## config.mk

```make
export PLATFORM = asap7
export DESIGN_NAME = tawas_ls_pipe
export DESIGN_NICKNAME = d
export VERILOG_FILES = /design/src/rtl/tawas_ls_pkg.sv /design/src/rtl/tawas_ls_fifo.sv /design/src/rtl/tawas_ls_pipe.sv
export SDC_FILE = /design/constraint.sdc
export NUM_CORES = 1
export LEC_CHECK = 0
export ABC_AREA = 1
export BUFFER_PORTS_ARGS = -buffer_cell BUFx3_ASAP7_75t_R
export CELL_PAD_IN_SITES_DETAIL_PLACEMENT = 2
export CELL_PAD_IN_SITES_GLOBAL_PLACEMENT = 2
export CORE_AREA = 1.2 1.2 27.2 20.9
export CORNER = BC
export CTS_BUF_LIST = BUFx8_ASAP7_75t_R
export DETAILED_ROUTE_END_ITERATION = 7
export DIE_AREA = 0 0 28.4 22.1
export GPL_ROUTABILITY_DRIVEN = 0
export GPL_TIMING_DRIVEN = 0
export HOLD_SLACK_MARGIN = 3.0
export PLACE_DENSITY = 0.89
export SYNTH_ARGS = -nofsm -noshare
export SYNTH_HDL_FRONTEND = slang
export SYNTH_SLANG_ARGS = --single-unit
```

## constraint.sdc

```tcl
# times in ps, capacitances in fF
create_clock -name i_clk -period 345 [get_ports i_clk]
set_input_delay 34.5 -clock i_clk [delete_from_list [all_inputs] [get_ports i_clk]]
set_output_delay 34.5 -clock i_clk [all_outputs]
set_load 5 [all_outputs]
```

## src/rtl/tawas_ls_pkg.sv

```systemverilog
// Shared types and lane helpers for the tawas load/store pipe.
// Size encodings, load-queue entry metadata, byte-lane mask/replicate/extract functions.
package tawas_ls_pkg;

    typedef enum logic [1:0] {
        LS_BYTE = 2'd0,
        LS_HALF = 2'd1,
        LS_WORD = 2'd2,
        LS_RSVD = 2'd3
    } ls_size_e;

    // Per-load metadata kept until the response returns; the destination register is appended.
    typedef struct packed {
        ls_size_e   size;
        logic       sgn;
        logic [1:0] lane;
    } ls_meta_t;

    localparam int unsigned LS_META_W = $bits(ls_meta_t);

    function automatic logic [3:0] ls_lane_mask(ls_size_e size, logic [1:0] lane);
        logic [3:0] mask;
        case (size)
            LS_BYTE: mask = 4'b0001 << lane;
            LS_HALF: mask = lane[1] ? 4'b1100 : 4'b0011;
            default: mask = 4'b1111;
        endcase
        return mask;
    endfunction

    function automatic logic [31:0] ls_lane_data(ls_size_e size, logic [31:0] wd);
        logic [31:0] data;
        case (size)
            LS_BYTE: data = {4{wd[7:0]}};
            LS_HALF: data = {2{wd[15:0]}};
            default: data = wd;
        endcase
        return data;
    endfunction

    function automatic logic [31:0] ls_extract(ls_meta_t meta, logic [31:0] din);
        logic [31:0] shifted;
        logic [15:0] half;
        logic [31:0] res;
        shifted = din >> {meta.lane, 3'b000};
        half    = meta.lane[1] ? din[31:16] : din[15:0];
        case (meta.size)
            LS_BYTE: res = {{24{meta.sgn & shifted[7]}}, shifted[7:0]};
            LS_HALF: res = {{16{meta.sgn & half[15]}}, half};
            default: res = din;
        endcase
        return res;
    endfunction

endpackage

```

## src/rtl/tawas_ls_fifo.sv

```systemverilog
// Synchronous FIFO holding outstanding-load entries, with occupancy count.
// The caller never pushes when full nor pops when empty.
module tawas_ls_fifo #(
    parameter int unsigned WIDTH = 8,
    parameter int unsigned DEPTH = 4
) (
    input  logic                     i_clk,
    input  logic                     i_rst,
    input  logic                     i_push,
    input  logic                     i_pop,
    input  logic [WIDTH-1:0]         i_wdata,
    output logic [WIDTH-1:0]         o_rdata,
    output logic [$clog2(DEPTH):0]   o_count
);

    localparam int unsigned PTR_W = $clog2(DEPTH);

    logic [WIDTH-1:0] r_mem [DEPTH];
    logic [PTR_W-1:0] r_wptr;
    logic [PTR_W-1:0] r_rptr;
    logic [PTR_W:0]   r_count;

    // DEPTH is a power of two, so pointers wrap naturally.
    always_ff @(posedge i_clk or posedge i_rst) begin
        if (i_rst) begin
            r_wptr  <= '0;
            r_rptr  <= '0;
            r_count <= '0;
        end else begin
            if (i_push) r_wptr <= r_wptr + 1'b1;
            if (i_pop)  r_rptr <= r_rptr + 1'b1;
            case ({i_push, i_pop})
                2'b10:   r_count <= r_count + 1'b1;
                2'b01:   r_count <= r_count - 1'b1;
                default: r_count <= r_count;
            endcase
        end
    end

    always_ff @(posedge i_clk) begin
        if (i_push) r_mem[r_wptr] <= i_wdata;
    end

    assign o_rdata = r_mem[r_rptr];
    assign o_count = r_count;

endmodule

```

## src/rtl/tawas_ls_pipe.sv

```systemverilog
// Load/store unit: req/gnt data bus, in-order load responses, pointer writeback.
// Optional misaligned-access trap when TAWAS_LS_ALIGN_CHK_EN is defined.
module tawas_ls_pipe
    import tawas_ls_pkg::*;
#(
    parameter int unsigned ADDR_W = 32,
    parameter int unsigned SEL_W  = 3,
    parameter int unsigned DEPTH  = 4
) (
    input  logic              i_clk,
    input  logic              i_rst,
    input  logic              i_op_vld,
    output logic              o_op_rdy,
    input  logic              i_op_store,
    input  logic [1:0]        i_op_size,
    input  logic              i_op_signed,
    input  logic [ADDR_W-1:0] i_op_ptr,
    input  logic [ADDR_W-1:0] i_op_ofs,
    input  logic              i_op_pre,
    input  logic              i_op_upd,
    input  logic [SEL_W-1:0]  i_op_ptr_sel,
    input  logic [SEL_W-1:0]  i_op_reg,
    input  logic [31:0]       i_op_wdata,
    output logic              o_dreq,
    input  logic              i_dgnt,
    output logic              o_dwr,
    output logic [ADDR_W-1:0] o_daddr,
    output logic [3:0]        o_dmask,
    output logic [31:0]       o_dout,
    input  logic              i_drsp_vld,
    input  logic [31:0]       i_din,
    output logic              o_ptr_upd_vld,
    output logic [SEL_W-1:0]  o_ptr_upd_sel,
    output logic [ADDR_W-1:0] o_ptr_upd,
    output logic              o_ls_load_vld,
    output logic [SEL_W-1:0]  o_ls_load_sel,
    output logic [31:0]       o_ls_load,
    output logic              o_ls_err
`ifdef TAWAS_LS_ALIGN_CHK_EN
    ,
    output logic              o_ls_align_fault
`endif
);

    localparam int unsigned CNT_W = $clog2(DEPTH) + 1;
    localparam int unsigned ENT_W = LS_META_W + SEL_W;

    logic [ADDR_W-1:0] w_ptr_sum;
    logic [ADDR_W-1:0] w_addr;
    ls_size_e          w_size;
    ls_meta_t          w_meta;
    ls_meta_t          w_head_meta;
    logic [ENT_W-1:0]  w_head;
    logic [CNT_W-1:0]  w_ld_cnt;
    logic              w_accept;
    logic              w_misal;
    logic              w_issue;
    logic              w_push;
    logic              w_rsp_ok;

    logic              r_dreq;
    logic              r_dwr;
    logic [ADDR_W-1:0] r_daddr;
    logic [3:0]        r_dmask;
    logic [31:0]       r_dout;
    logic              r_ptr_upd_vld;
    logic [SEL_W-1:0]  r_ptr_upd_sel;
    logic [ADDR_W-1:0] r_ptr_upd;
    logic              r_ls_load_vld;
    logic [SEL_W-1:0]  r_ls_load_sel;
    logic [31:0]       r_ls_load;
    logic              r_ls_err;

    assign w_ptr_sum = i_op_ptr + i_op_ofs;
    assign w_addr    = i_op_pre ? w_ptr_sum : i_op_ptr;
    assign w_size    = ls_size_e'(i_op_size);
    assign o_op_rdy  = (!r_dreq || i_dgnt) && (w_ld_cnt < CNT_W'(DEPTH));
    assign w_accept  = i_op_vld && o_op_rdy;

`ifdef TAWAS_LS_ALIGN_CHK_EN
    assign w_misal = ((w_size == LS_HALF) && w_addr[0]) ||
                     ((w_size inside {LS_WORD, LS_RSVD}) && (w_addr[1:0] != 2'b00));
`else
    assign w_misal = 1'b0;
`endif

    // A trapped access is still accepted but never reaches the bus or the queue.
    assign w_issue  = w_accept && !w_misal;
    assign w_push   = w_issue && !i_op_store;
    assign w_rsp_ok = i_drsp_vld && (w_ld_cnt != '0);

    always_comb begin
        w_meta      = '0;
        w_meta.size = w_size;
        w_meta.sgn  = i_op_signed;
        w_meta.lane = w_addr[1:0];
    end

    assign w_head_meta = ls_meta_t'(w_head[ENT_W-1:SEL_W]);

    tawas_ls_fifo #(
        .WIDTH (ENT_W),
        .DEPTH (DEPTH)
    ) u_ld_fifo (
        .i_clk   (i_clk),
        .i_rst   (i_rst),
        .i_push  (w_push),
        .i_pop   (w_rsp_ok),
        .i_wdata ({w_meta, i_op_reg}),
        .o_rdata (w_head),
        .o_count (w_ld_cnt)
    );

    // Request qualifiers only change on issue, so they stay put while waiting for grant.
    always_ff @(posedge i_clk or posedge i_rst) begin
        if (i_rst) begin
            r_dreq  <= 1'b0;
            r_dwr   <= 1'b0;
            r_daddr <= '0;
            r_dmask <= '0;
            r_dout  <= '0;
        end else if (w_issue) begin
            r_dreq  <= 1'b1;
            r_dwr   <= i_op_store;
            r_daddr <= {w_addr[ADDR_W-1:2], 2'b00};
            r_dmask <= ls_lane_mask(w_size, w_addr[1:0]);
            r_dout  <= i_op_store ? ls_lane_data(w_size, i_op_wdata) : 32'h0;
        end else if (i_dgnt) begin
            r_dreq  <= 1'b0;
        end
    end

    always_ff @(posedge i_clk or posedge i_rst) begin
        if (i_rst) begin
            r_ptr_upd_vld <= 1'b0;
            r_ptr_upd_sel <= '0;
            r_ptr_upd     <= '0;
        end else begin
            r_ptr_upd_vld <= w_accept && i_op_upd;
            if (w_accept && i_op_upd) begin
                r_ptr_upd_sel <= i_op_ptr_sel;
                r_ptr_upd     <= w_ptr_sum;
            end
        end
    end

    always_ff @(posedge i_clk or posedge i_rst) begin
        if (i_rst) begin
            r_ls_load_vld <= 1'b0;
            r_ls_load_sel <= '0;
            r_ls_load     <= '0;
            r_ls_err      <= 1'b0;
        end else begin
            r_ls_load_vld <= w_rsp_ok;
            if (w_rsp_ok) begin
                r_ls_load_sel <= w_head[SEL_W-1:0];
                r_ls_load     <= ls_extract(w_head_meta, i_din);
            end
            if (i_drsp_vld && !w_rsp_ok) r_ls_err <= 1'b1;
        end
    end

`ifdef TAWAS_LS_ALIGN_CHK_EN
    logic r_align_fault;

    always_ff @(posedge i_clk or posedge i_rst) begin
        if (i_rst) r_align_fault <= 1'b0;
        else       r_align_fault <= w_accept && w_misal;
    end

    assign o_ls_align_fault = r_align_fault;
`endif

    assign o_dreq        = r_dreq;
    assign o_dwr         = r_dwr;
    assign o_daddr       = r_daddr;
    assign o_dmask       = r_dmask;
    assign o_dout        = r_dout;
    assign o_ptr_upd_vld = r_ptr_upd_vld;
    assign o_ptr_upd_sel = r_ptr_upd_sel;
    assign o_ptr_upd     = r_ptr_upd;
    assign o_ls_load_vld = r_ls_load_vld;
    assign o_ls_load_sel = r_ls_load_sel;
    assign o_ls_load     = r_ls_load;
    assign o_ls_err      = r_ls_err;

endmodule

```

## asap7_excerpts/config.mk

```make
# From asap7/config.mk (excerpt)
# The design's config.mk overrides what is set with ?=.
export DONT_USE_CELLS          = *x1p*_ASAP7* *xp*_ASAP7*
export DONT_USE_CELLS          += SDF* ICG*
export MIN_ROUTING_LAYER       ?= M2
export MIN_CLK_ROUTING_LAYER   ?= M4
export MAX_ROUTING_LAYER       ?= M7
```

## asap7_excerpts/tech.lef

```lef
# From asap7/lef/asap7_tech_1x_201209.lef (excerpt)
LAYER M2
  TYPE ROUTING ;
  DIRECTION HORIZONTAL ;
  WIDTH 0.018 ;
  PITCH 0.045 0.036 ;
END M2
LAYER M3
  TYPE ROUTING ;
  DIRECTION VERTICAL ;
  PITCH 0.036 ;
  WIDTH 0.018 ;
END M3
LAYER M4
  TYPE ROUTING ;
  DIRECTION HORIZONTAL ;
  PITCH 0.048 ;
  WIDTH 0.024 ;
END M4
LAYER M5
  TYPE ROUTING ;
  DIRECTION VERTICAL ;
  PITCH 0.048 ;
  WIDTH 0.024 ;
END M5
LAYER M6
  TYPE ROUTING ;
  DIRECTION HORIZONTAL ;
  PITCH 0.064 ;
  WIDTH 0.032 ;
END M6
LAYER M7
  TYPE ROUTING ;
  DIRECTION VERTICAL ;
  PITCH 0.064 ;
  WIDTH 0.032 ;
  TYPE ROUTING ;
  DIRECTION VERTICAL ;
END M7
# From asap7/lef/asap7sc7p5t_28_R_1x_220121a.lef (excerpt)
SITE asap7sc7p5t
  CLASS CORE ;
  SIZE 0.054 BY 0.270 ;
END asap7sc7p5t
```

## asap7_excerpts/setRC.tcl

```tcl
# From asap7/setRC.tcl (excerpt)
# Resistance in kohm and capacitance in fF, per um of wire. Final timing uses extracted values instead.
set_layer_rc -layer M2 -resistance 4.62311E-02 -capacitance 1.84542E-01
set_layer_rc -layer M3 -resistance 3.63251E-02 -capacitance 1.53955E-01
set_layer_rc -layer M4 -resistance 2.03083E-02 -capacitance 1.89434E-01
set_layer_rc -layer M5 -resistance 1.93005E-02 -capacitance 1.71593E-01
set_layer_rc -layer M6 -resistance 1.18619E-02 -capacitance 1.76146E-01
set_layer_rc -layer M7 -resistance 1.25311E-02 -capacitance 1.47030E-01
set_wire_rc -signal -resistance 3.23151E-02 -capacitance 1.73323E-01
set_wire_rc -clock -resistance 5.13971E-02 -capacitance 1.44549E-01
```

## asap7_excerpts/cells.lib

```liberty
/* Excerpt of the cell library that the flow read, with its values unchanged. It holds, for a
   selection of cell families, the type with the most instances after synthesis. It also covers part
   of the worst setup path after synthesis. Delay tables are given for some arcs of that path, cut
   to the rows and columns near its slews and loads. Further tables are examples, with their first
   few index points only. All files have the units and conditions of the first. Everything else is
   left out. */
/* asap7/lib/NLDM/asap7sc7p5t_AO_RVT_FF_nldm_211120.lib.gz */
library (asap7sc7p5t_AO_RVT_FF_nldm_211120) {
  delay_model : table_lookup;
  capacitive_load_unit (1,ff);
  leakage_power_unit : "1pW";
  time_unit : "1ps";
  voltage_unit : "1V";
  nom_temperature : 0;
  nom_voltage : 0.77;
  operating_conditions (PVT_0P77V_0C) {
    process : 1;
    temperature : 0;
    voltage : 0.77;
  }
  lu_table_template (delay_template_7x7_x1) {
    variable_1 : input_net_transition;
    variable_2 : total_output_net_capacitance;
  }
  power_lut_template (power_template_7x7_x1) {
    variable_1 : input_transition_time;
    variable_2 : total_output_net_capacitance;
  }
  cell (AOI21x1_ASAP7_75t_R) {
    area : 0.11664;
    leakage_power () {
      value : 80.7926;
    }
    pin (Y) {
      direction : output;
      function : "(!A1 * !B) + (!A2 * !B)";
      timing () {
        related_pin : "A2";
        timing_sense : negative_unate;
        timing_type : combinational;
        cell_rise (delay_template_7x7_x1) {
          index_1 ("10, 20, 40");
          index_2 ("0.36, 0.72, 1.44");
          values ( \
            "7.76555, 8.77546, 10.6628", \
            "9.39493, 10.5845, 12.7651", \
            "11.7534, 13.1869, 15.8286" \
          );
        }
      }
      internal_power () {
        related_pin : "B";
        when : "(!A1 * !A2)";
        rise_power (power_template_7x7_x1) {
          index_1 ("5, 10, 20");
          index_2 ("0.36, 0.72");
          values ( \
            "0.3248, 0.329582", \
            "0.319334, 0.321987", \
            "0.323579, 0.324528" \
          );
        }
      }
    }
    pin (A1) {
      direction : input;
      capacitance : 1.23979;
      rise_capacitance : 1.22328;
      fall_capacitance : 1.23979;
    }
    pin (A2) {
      direction : input;
      capacitance : 1.08977;
      rise_capacitance : 1.08884;
      fall_capacitance : 1.08977;
    }
    pin (B) {
      direction : input;
      capacitance : 1.24162;
      rise_capacitance : 1.24162;
      fall_capacitance : 1.23913;
    }
  }
}
/* asap7/lib/NLDM/asap7sc7p5t_INVBUF_RVT_FF_nldm_220122.lib.gz */
library (asap7sc7p5t_INVBUF_RVT_FF_nldm_211120) {
  lu_table_template (delay_template_7x7_x1) {
    variable_1 : input_net_transition;
    variable_2 : total_output_net_capacitance;
  }
  cell (BUFx6f_ASAP7_75t_R) {
    area : 0.1458;
    pin (Y) {
      direction : output;
      function : "A";
      timing () {
        related_pin : "A";
        timing_sense : positive_unate;
        timing_type : combinational;
        cell_rise (delay_template_7x7_x1) {
          index_1 ("5, 10, 20");
          index_2 ("5.76, 11.52");
          values ( \
            "12.8783, 15.8158", \
            "14.4453, 17.3573", \
            "17.0001, 19.9247" \
          );
        }
      }
    }
    pin (A) {
      direction : input;
      capacitance : 1.33316;
      rise_capacitance : 1.33316;
      fall_capacitance : 1.32962;
    }
  }
  cell (INVx1_ASAP7_75t_R) {
    area : 0.04374;
    leakage_power () {
      value : 32.6162;
    }
    pin (Y) {
      direction : output;
      function : "!A";
    }
    pin (A) {
      direction : input;
      capacitance : 0.683716;
      rise_capacitance : 0.683678;
      fall_capacitance : 0.683716;
    }
  }
  cell (INVx4_ASAP7_75t_R) {
    area : 0.08748;
    pin (Y) {
      direction : output;
      function : "!A";
      timing () {
        related_pin : "A";
        timing_sense : negative_unate;
        timing_type : combinational;
        cell_rise (delay_template_7x7_x1) {
          index_1 ("10, 20");
          index_2 ("2.88, 5.76, 11.52");
          values ( \
            "6.37304, 8.66203, 12.5825", \
            "8.36715, 11.3592, 15.9754" \
          );
        }
      }
    }
    pin (A) {
      direction : input;
      capacitance : 2.5933;
      rise_capacitance : 2.5933;
      fall_capacitance : 2.58961;
    }
  }
}
/* asap7/lib/NLDM/asap7sc7p5t_OA_RVT_FF_nldm_211120.lib.gz */
library (asap7sc7p5t_OA_RVT_FF_nldm_211120) {
  lu_table_template (delay_template_7x7_x1) {
    variable_1 : input_net_transition;
    variable_2 : total_output_net_capacitance;
  }
  cell (OAI21x1_ASAP7_75t_R) {
    area : 0.11664;
    pin (Y) {
      direction : output;
      function : "(!A1 * !A2) + (!B)";
      timing () {
        related_pin : "A1";
        timing_sense : negative_unate;
        timing_type : combinational;
        cell_fall (delay_template_7x7_x1) {
          index_1 ("10, 20");
          index_2 ("2.88, 5.76, 11.52");
          values ( \
            "11.2231, 17.0461, 28.5725", \
            "12.9308, 18.9553, 30.5535" \
          );
        }
      }
    }
    pin (A1) {
      direction : input;
      capacitance : 1.23921;
      rise_capacitance : 1.23921;
      fall_capacitance : 1.22492;
    }
    pin (A2) {
      direction : input;
      capacitance : 1.07892;
      rise_capacitance : 1.07761;
      fall_capacitance : 1.07892;
    }
    pin (B) {
      direction : input;
      capacitance : 1.37889;
      rise_capacitance : 1.37827;
      fall_capacitance : 1.37889;
    }
  }
}
/* asap7/lib/NLDM/asap7sc7p5t_SIMPLE_RVT_FF_nldm_211120.lib.gz */
library (asap7sc7p5t_SIMPLE_RVT_FF_nldm_250407) {
  lu_table_template (delay_template_7x7) {
    variable_1 : input_net_transition;
    variable_2 : total_output_net_capacitance;
  }
  power_lut_template (power_template_7x7) {
    variable_1 : input_transition_time;
    variable_2 : total_output_net_capacitance;
  }
  cell (AND2x2_ASAP7_75t_R) {
    area : 0.08748;
    pin (Y) {
      direction : output;
      function : "(A * B)";
      timing () {
        related_pin : "B";
        timing_sense : positive_unate;
        timing_type : combinational;
        cell_rise (delay_template_7x7) {
          index_1 ("5, 10, 20");
          index_2 ("1.44, 2.88");
          values ( \
            "14.5526, 17.064", \
            "16.0074, 18.5079", \
            "18.674, 21.1732" \
          );
        }
      }
    }
    pin (A) {
      direction : input;
      capacitance : 0.565527;
      rise_capacitance : 0.565527;
      fall_capacitance : 0.554236;
    }
    pin (B) {
      direction : input;
      capacitance : 0.577011;
      rise_capacitance : 0.576139;
      fall_capacitance : 0.577011;
    }
  }
  cell (NOR2x1_ASAP7_75t_R) {
    area : 0.08748;
    cell_leakage_power : 45.8729;
    leakage_power () {
      value : 45.8729;
    }
    pin (Y) {
      direction : output;
      function : "(!A * !B)";
      internal_power () {
        related_pin : "B";
        rise_power (power_template_7x7) {
          index_1 ("5, 10");
          index_2 ("0.72, 1.44");
          values ( \
            "0.582777, 0.596245", \
            "0.567803, 0.578972" \
          );
        }
      }
    }
    pin (A) {
      direction : input;
      capacitance : 1.08944;
      rise_capacitance : 1.05275;
      fall_capacitance : 1.08944;
    }
    pin (B) {
      direction : input;
      capacitance : 1.10419;
      rise_capacitance : 1.10419;
      fall_capacitance : 1.10223;
    }
  }
}
```

# [Word-level counts from Yosys, hierarchy flattened]
# Memory sizes are Yosys's and may differ from the RTL's.
# Index checks and enable logic that the tools add are counted.
[op_classes] addsub=5 n_lt_le_gt_ge=1 eq_ne=4 shift=2 muxes=12 bitwise=2 n_reduce_logical=15
[op_table] op="$pmux 32 s2" n=2
[op_table] op="$mux 32" n=2
[op_table] op="$add 32x32->32" n=1
[op_table] op="$shr 32x5->8" n=1
[op_table] op="$mux 16" n=1
[op_table] op="$pmux 4 s2" n=1
[op_table] op="$eq 2x1->1 const B" n=3
[op_table] op="$logic_and 1x1->1" n=6
[op_table] op="$pmux 3 s2" n=1
[op_table] op="$add 2x1->2 const B" n=2
[op_table] op="$logic_not 2->1" n=2
[op_table] op="$mux 1" n=4
[op_table] op="$mux 4" n=1
[op_table] op="$reduce_bool 2->1" n=2
[op_table] op="$shl 1x2->4 const A" n=1
[op_table] op="$add 3x1->3 const B" n=1
[op_table] op="$logic_not 1->1" n=3
[op_table] op="$lt 3x3->1 const B" n=1
[op_table] op="$reduce_bool 3->1" n=1
[op_table] op="$sub 3x1->3 const B" n=1
[op_table] op="$and 1x1->1" n=2
[op_table] op="$eq 2x2->1 const B" n=1
[op_table] op="$logic_or 1x1->1" n=1
[word_totals] register_bits=148 ramBits=32 in_bits=145 word_cells=57 n_memories=1
[memory_table] name="u_ld_fifo.r_mem" depth=4 word_bits=8 read_ports=1 rd_ports_with_merged_regs=0 wr=1 line_no="tawas_ls_fifo.sv:18" rtl="logic [WIDTH-1:0] r_mem [DEPTH];"

# [Depth between registers and ports, before layout]
[depth] word_depth=7 ltp_mapped=13 ltp_nobuf=13

# [Hierarchy]
# From an unflattened synthesis, not the netlist that was laid out.
[hier_totals] hier_cells=1467 area_unflattened_um2=188.869
[by_module_without_submodules] module="tawas_ls_pipe" instances=1 cells_per_inst=1256 area_per_inst_um2=160.059 seq_area_each_um2=53.450
[by_module_without_submodules] module="tawas_ls_fifo" instances=1 cells_per_inst=211 area_per_inst_um2=28.810 seq_area_each_um2=11.985

# [Least setup slack after synthesis]
# Ideal clock, no wire load.
[synth_timing] path_kind="register to register" from="reg u_ld_fifo.r_rptr[1]" to="reg r_ls_load[16], in the netlist o_ls_load[16]" t_arrival_ps=231.5 path_slack_ps=98.3 path_stages_with_launch=12 synth_period_minus_slack_ps=246.7 cell_sequence="DFFASRHQNx1 INVx2 BUFx6f NOR2x1 OA22x2 BUFx6f INVx4 AND2x4 AND2x2 OAI21x1 BUFx6f AOI21x1"
[synth_via] elab_chain_cells=4 word_cells_on_any_way=8 cone_classes="eq/ne (1); shift (1); mux (2); bitwise (2); reduce/logical (1); memory (1)"
[synth_lines] item="start: declaration" line_no="tawas_ls_fifo.sv:20" rtl="logic [PTR_W-1:0] r_rptr;"
[synth_lines] item="start signal: assignment" line_no="tawas_ls_fifo.sv:31" rtl="if (i_pop) r_rptr <= r_rptr + 1'b1;"
[synth_lines] item="$mem_v2 4x8 (*)"
[synth_lines] item="$shr 32x5->8 or $mux 16 (tied branches)" line_no="tawas_ls_pkg.sv:45, tawas_ls_pkg.sv:46"
[synth_lines] item="$and 1x1->1 (on tied branches)" line_no="tawas_ls_pkg.sv:48, tawas_ls_pkg.sv:49"
[synth_lines] item="$pmux 32 s2 (*)" line_no="tawas_ls_pkg.sv:47" rtl="case (meta.size)"
[synth_lines] item="end signal: assignment" line_no="tawas_ls_pipe.sv:157" rtl="r_ls_load <= ls_extract(w_head_meta, i_din);"
[synth_lines] item="end: declaration" line_no="tawas_ls_pipe.sv:71" rtl="logic [31:0] r_ls_load;"
# Every way passes the cells marked *; elsewhere a longest branch is shown, timed or not.
# A chain may end at the register's enable or synchronous reset.

# [Worst setup path after layout]
[layout_timing] from="reg u_ld_fifo.r_rptr[1]" to="reg r_ls_load[17], in the netlist o_ls_load[17]"
# Same word-level chain as after synthesis.

# [Cells and area after synthesis, for the excerpt's cell types]
[synth_cell_usage] cell_type="INVx1" n=249 total_area_um2=10.891
[synth_cell_usage] cell_type="NOR2x1" n=216 total_area_um2=18.896
[synth_cell_usage] cell_type="AOI21x1" n=151 total_area_um2=17.613
[synth_cell_usage] cell_type="OAI21x1" n=112 total_area_um2=13.064
[synth_cell_usage] cell_type="AND2x2" n=29 total_area_um2=2.537
[synth_cell_usage] cell_type="BUFx6f" n=3 total_area_um2=0.437
[synth_cell_usage] cell_type="INVx4" n=1 total_area_um2=0.087
[synth_cell_usage] cell_type="other types (31)" n=709 total_area_um2=121.743
[synth_cell_usage] cell_type="all cells" n=1470 total_area_um2=185.268

# [Cell delays on the worst setup path before layout]
# Ideal clock, no wire load.
[synth_launch] path_kind="register to register" launch_clk_at_ps=0.0
[synth_path_arcs] cell_type="DFFASRHQNx1" arc="CLK -> QN" edges="rise -> fall" input_slew_ps=0.0 load_fF=4.96 arc_delay_ps=52.2
[synth_path_arcs] cell_type="INVx2" arc="A -> Y" edges="fall -> rise" input_slew_ps=36.7 load_fF=2.44 arc_delay_ps=13.2
[synth_path_arcs] cell_type="BUFx6f" arc="A -> Y" edges="rise -> rise" input_slew_ps=15.8 load_fF=8.90 arc_delay_ps=17.5
[synth_path_arcs] cell_type="NOR2x1" arc="B -> Y" edges="rise -> fall" input_slew_ps=12.5 load_fF=0.61 arc_delay_ps=7.2
[synth_path_arcs] cell_type="OA22x2" arc="B2 -> Y" edges="fall -> fall" input_slew_ps=11.0 load_fF=1.33 arc_delay_ps=20.4
[synth_path_arcs] cell_type="BUFx6f" arc="A -> Y" edges="fall -> fall" input_slew_ps=8.4 load_fF=10.44 arc_delay_ps=16.7
[synth_path_arcs] cell_type="INVx4" arc="A -> Y" edges="fall -> rise" input_slew_ps=12.3 load_fF=6.55 arc_delay_ps=9.8
[synth_path_arcs] cell_type="AND2x4" arc="A -> Y" edges="rise -> rise" input_slew_ps=12.8 load_fF=7.95 arc_delay_ps=19.8
[synth_path_arcs] cell_type="AND2x2" arc="B -> Y" edges="rise -> rise" input_slew_ps=15.9 load_fF=2.20 arc_delay_ps=18.9
[synth_path_arcs] cell_type="OAI21x1" arc="A1 -> Y" edges="rise -> fall" input_slew_ps=10.9 load_fF=7.87 arc_delay_ps=21.4
[synth_path_arcs] cell_type="BUFx6f" arc="A -> Y" edges="fall -> fall" input_slew_ps=41.3 load_fF=10.90 arc_delay_ps=25.3
[synth_path_arcs] cell_type="AOI21x1" arc="A2 -> Y" edges="fall -> rise" input_slew_ps=13.7 load_fF=0.62 arc_delay_ps=9.2
[synth_capture] t_arrival_ps=231.5 required_ps=329.9 path_slack_ps=98.3

==> metrics.log <==
INFO  metric outcome = finished clean
INFO  metric drive_above_1_share = 29.53%
INFO  metric via_count = 15920
INFO  metric worst-endpoint-arrival = 316 ps
INFO  metric hpwlAfterDp = 4966 um
INFO  metric finalMaxSlewViolations = 0
INFO  metric setup.reg_to_reg.worst_slack = 69 ps
INFO  metric clock_tree.root_cell = BUFx8_ASAP7_75t_R
INFO  metric ir_drop_worst_case_vdd = 0.006320 V
INFO  metric nets = 2148
INFO  metric grt_overflow_total = 0
INFO  metric number_of_clock_sinks = 180
INFO  metric grt_start_max_net_pins = 55
INFO  metric yosys_most_used_dff = DFFASRHQNx1_ASAP7_75t_R
INFO  metric wl_per_cell = 2.919 um
INFO  metric fill_cells = 3330
INFO  metric fp.dieW = 28.40 um
INFO  metric dp_slack = 73.76 ps
INFO  metric hold_path_depth = 3
INFO  metric p_leak = 119.2 nW
INFO  metric fin_worst_skew = 7.355 ps
INFO  metric ys_async_sr_fraction = 82.22%
INFO  metric worst-slew-pin-transition = 149.6 ps
INFO  metric sw_frac_of_total = 46.90%
INFO  metric internal-power = 2.939 mW
INFO  metric min_from = i_op_reg[0]
INFO  metric relative_contribution_of_the_clock_network_to_total_power = 12.0%
INFO  metric vias_per_cell = 7.250
INFO  metric final-seq-area = 65.44 um2
INFO  metric r2r-start = u_ld_fifo.r_rptr[1]$_DFFE_PP0P_
INFO  metric areaGrowthSynthToFinish = 26.95%
INFO  metric timing.final.ws_setup = 69.35 ps
INFO  metric portBuffers = 280
INFO  metric seq_area_frac_synth = 35.32%
INFO  metric critical_path.endpoint_type = flip-flop
INFO  metric synth_area = 185.3 um2
INFO  metric diodes = 0
INFO  metric drc = 0
INFO  metric ios = 289
INFO  metric syn-mean-instance-area = 0.1260 um2
INFO  metric worstRegToRegCells = 11
INFO  metric worst_setup_path_start_kind = flip-flop
INFO  metric layout_min_cycle_time = 275.6 ps
INFO  metric sequentialPowerShare = 28.9%
INFO  metric die_h = 22.10 um
INFO  metric drt_pre_antenna_iters = 4
INFO  metric maxClockFrequency = 3628 MHz
INFO  metric placedInstanceArea = 222.2 um2
INFO  metric yosys_register_bits = 180
INFO  metric path_type_of_the_worst_min_delay_path = in -> reg
INFO  metric max-clock-path-buffers = 2
INFO  metric worst-setup-path-type = reg -> reg
INFO  metric synth_warn = 1
INFO  metric slew_headroom = 53.24%
INFO  metric power.density_cell_area = 23530 mW/mm2
INFO  metric fp.dieArea = 627.6 um2
INFO  metric worst_hold_slack = 7.856 ps
INFO  metric routed_wl = 6410 um
INFO  metric data_required_time_of_the_worst_path = 386 ps
INFO  metric setup_viol = 0
INFO  metric detailedRoute.firstIterationViolations = 360
INFO  metric instance_count_of_the_mapped_netlist = 1470
INFO  metric setup_tns_final = 0 ps
INFO  metric clk_transition_reported_paths = 18 ps
INFO  metric cts_tree = built
INFO  metric floorplan.core_area = 503.9 um2
INFO  metric post_layout_nonfiller_instances = 2196
INFO  metric comb_power_share = 59.1%
INFO  metric total_area_of_multi_input_combinational_cells = 103.5 um2
INFO  metric synth.distinct_cells = 38
INFO  metric drtAntennaViolNets = 0
INFO  metric overall_power_of_the_completed_layout = 5.535 mW
INFO  metric clock_latency = 56 ps
INFO  metric worstPathMaxFanout = 10
INFO  metric placedCellCount = 2081
INFO  metric layout.core_utilization = 46.68%
INFO  metric worstReg2RegEnd = o_ls_load[17]$_DFFE_PP0P_
INFO  metric count_of_instances_resized_after_the_clock_tree_is_built = 0
INFO  metric final_design_area_no_fill = 235.2 um2
INFO  metric std_cell_rows = 72
INFO  metric drv_cap = 0
INFO  metric rsz_0062_raised_after_global_routing = false
INFO  metric cts_max_level = 4
INFO  metric global_route_wire_length_before_repair = 9328 um
INFO  metric power.switching = 2.596 mW
INFO  metric report.final.hold_viol_count = 0
INFO  metric initial_utilization = 36.77%
INFO  metric final_min_period_over_clock_period = 79.90%
INFO  metric number_of_global_route_vias_before_repair = 15120
INFO  metric cts_inserted_buffers = 17
INFO  metric grt_util_all_layers = 12.22%
INFO  metric min_to = u_ld_fifo.r_mem[3][0]$_DFFE_PP_
-- placed cells by master, fill, tap and decap left out, drive strengths merged, types with 32 or more instances in the layout --
cell type / Yosys / routed
TIEHI: 1 / 148
AOI21: 151 / 151
AO21: 136 / 136
AO22: 33 / 33
DFFASRHQN: 148 / 148
OAI21: 112 / 112
DFFHQN: 32 / 32
NAND2: 114 / 114
INV: 252 / 256
NOR2: 217 / 217
BUF: 67 / 450
-- flip-flops by register name, indices dropped and copies added, names as in the netlist, 3 cells and up --
name	count
o_daddr	30
o_dmask	4
o_dout	32
o_ls_load	32
o_ls_load_sel	3
o_ptr_upd	32
o_ptr_upd_sel	3
u_ld_fifo.o_count	3
u_ld_fifo.r_mem	32
-- repair_timing --
item                                   CTS  global route
hold buffers                            78             5
setup buffers                            0             0
endpoints found under the hold margin  109             7
-- routing by layer --
metal / share of wire [%] / vias to the layer above / routed length (um) / GRT usage, %
M1: - / 5662 / - / -
M2: 39 / 9033 / 2525 / 29.03
M3: 45 / 1030 / 2853 / 22.75
M4: 11 / 195 / 731 / 4.312
M5: 4.7 / 0 / 299 / 4.004
M6: 0 / 0 / 0 / 0
M7: 0 / - / 0 / 0
-- worst max-delay path: stages, from the launching register on --
cell and delay [ps]:
DFFASRHQNx1_ASAP7_75t_R 60, INVx2_ASAP7_75t_R 14, BUFx6f_ASAP7_75t_R 19, NOR2x1_ASAP7_75t_R 8
OA22x2_ASAP7_75t_R 21, BUFx6f_ASAP7_75t_R 16, INVx4_ASAP7_75t_R 12, AND2x4_ASAP7_75t_R 22
AND2x2_ASAP7_75t_R 21, OAI21x1_ASAP7_75t_R 24, BUFx6f_ASAP7_75t_R 27, AOI21x1_ASAP7_75t_R 10
-- cell usage after synthesis, types with 2 or more instances --
library cell             number  share of area, %
AOI221x1_ASAP7_75t_R          7              0.77
XOR2x2_ASAP7_75t_R           31               2.7
OA21x2_ASAP7_75t_R           26               1.4
BUFx2_ASAP7_75t_R            62               2.4
OR3x1_ASAP7_75t_R             3              0.14
NAND3x1_ASAP7_75t_R          14               1.2
NAND2x2_ASAP7_75t_R           3              0.24
NAND2x1_ASAP7_75t_R         111               5.2
AO21x1_ASAP7_75t_R          136               6.4
AO221x1_ASAP7_75t_R          10              0.79
AO22x1_ASAP7_75t_R           33               2.3
OAI22x1_ASAP7_75t_R           8              0.63
OAI21x1_ASAP7_75t_R         112               7.1
AOI22x1_ASAP7_75t_R          18               1.4
AOI211x1_ASAP7_75t_R          2              0.19
NOR2x1_ASAP7_75t_R          216                10
DFFASRHQNx1_ASAP7_75t_R     148                30
XNOR2x2_ASAP7_75t_R          28               2.4
MAJx2_ASAP7_75t_R             2              0.14
AND2x2_ASAP7_75t_R           29               1.4
AND3x1_ASAP7_75t_R           18              0.85
AOI21x1_ASAP7_75t_R         151               9.5
INVx1_ASAP7_75t_R           249               5.9
BUFx6f_ASAP7_75t_R            3              0.24
BUFx3_ASAP7_75t_R             2             0.094
OA22x2_ASAP7_75t_R            5              0.39
DFFHQNx1_ASAP7_75t_R         32               5.0
-- power by group through the flow --
| stage | clock network (mW) | logic, mW | registers, mW |
|---|---|---|---|
| floorplan | 0 | 2.37 | 1.60 |
| global placement | 0 | 3.17 | 1.62 |
| detailed placement | 0 | 3.21 | 1.62 |
| CTS | 0.671 | 3.24 | 1.60 |
| global route | 0.698 | 3.40 | 1.62 |
| finish | 0.664 | 3.27 | 1.60 |
-- area by class of cell --
| class | count | area share (%) |
|---|---|---|
| clock inverter | 14 | 1.624 |
| tie | 150 | 2.789 |
| inverter | 252 | 4.736 |
| clock buffer | 18 | 1.339 |
| tap | 181 | 2.244 |
| multi-input combinational | 969 | 44.01 |
| timing repair buffer | 365 | 13.26 |
| buffer | 67 | 2.182 |
| sequential | 180 | 27.82 |
-- how the worst max path moves through the flow --
stage	from	to	slack [ps]	depth (start not counted)
finish	u_ld_fifo.r_rptr[1]$_DFFE_PP0P_	o_ls_load[17]$_DFFE_PP0P_	69	11
global route	u_ld_fifo.r_rptr[1]$_DFFE_PP0P_	o_ls_load[17]$_DFFE_PP0P_	63	11
CTS	u_ld_fifo.r_rptr[1]$_DFFE_PP0P_	o_ls_load[21]$_DFFE_PP0P_	76	11
detailed placement	i_op_ptr[0]	o_ptr_upd[16]$_DFFE_PP0P_	74	13
global placement	i_rst	o_ptr_upd_vld$_DFF_PP0_	-82	2
floorplan	i_rst	o_daddr[10]$_DFFE_PP0P_	33	1
-- cell families (layout without fill, tap and decap cells) --
logic type | Yosys count | count (layout) | synth area share, %
compound gates | 509 | 509 | 31.00
xor+xnor | 59 | 59 | 5.107
fa+ha+maj | 3 | 3 | 0.2518
buf+inv | 319 | 716 | 8.767
flops | 180 | 180 | 35.32
other cells | 2 | 150 | 0.04722
simple gates | 398 | 398 | 19.51
No activity file was read; power rests on OpenSTA's default activity.
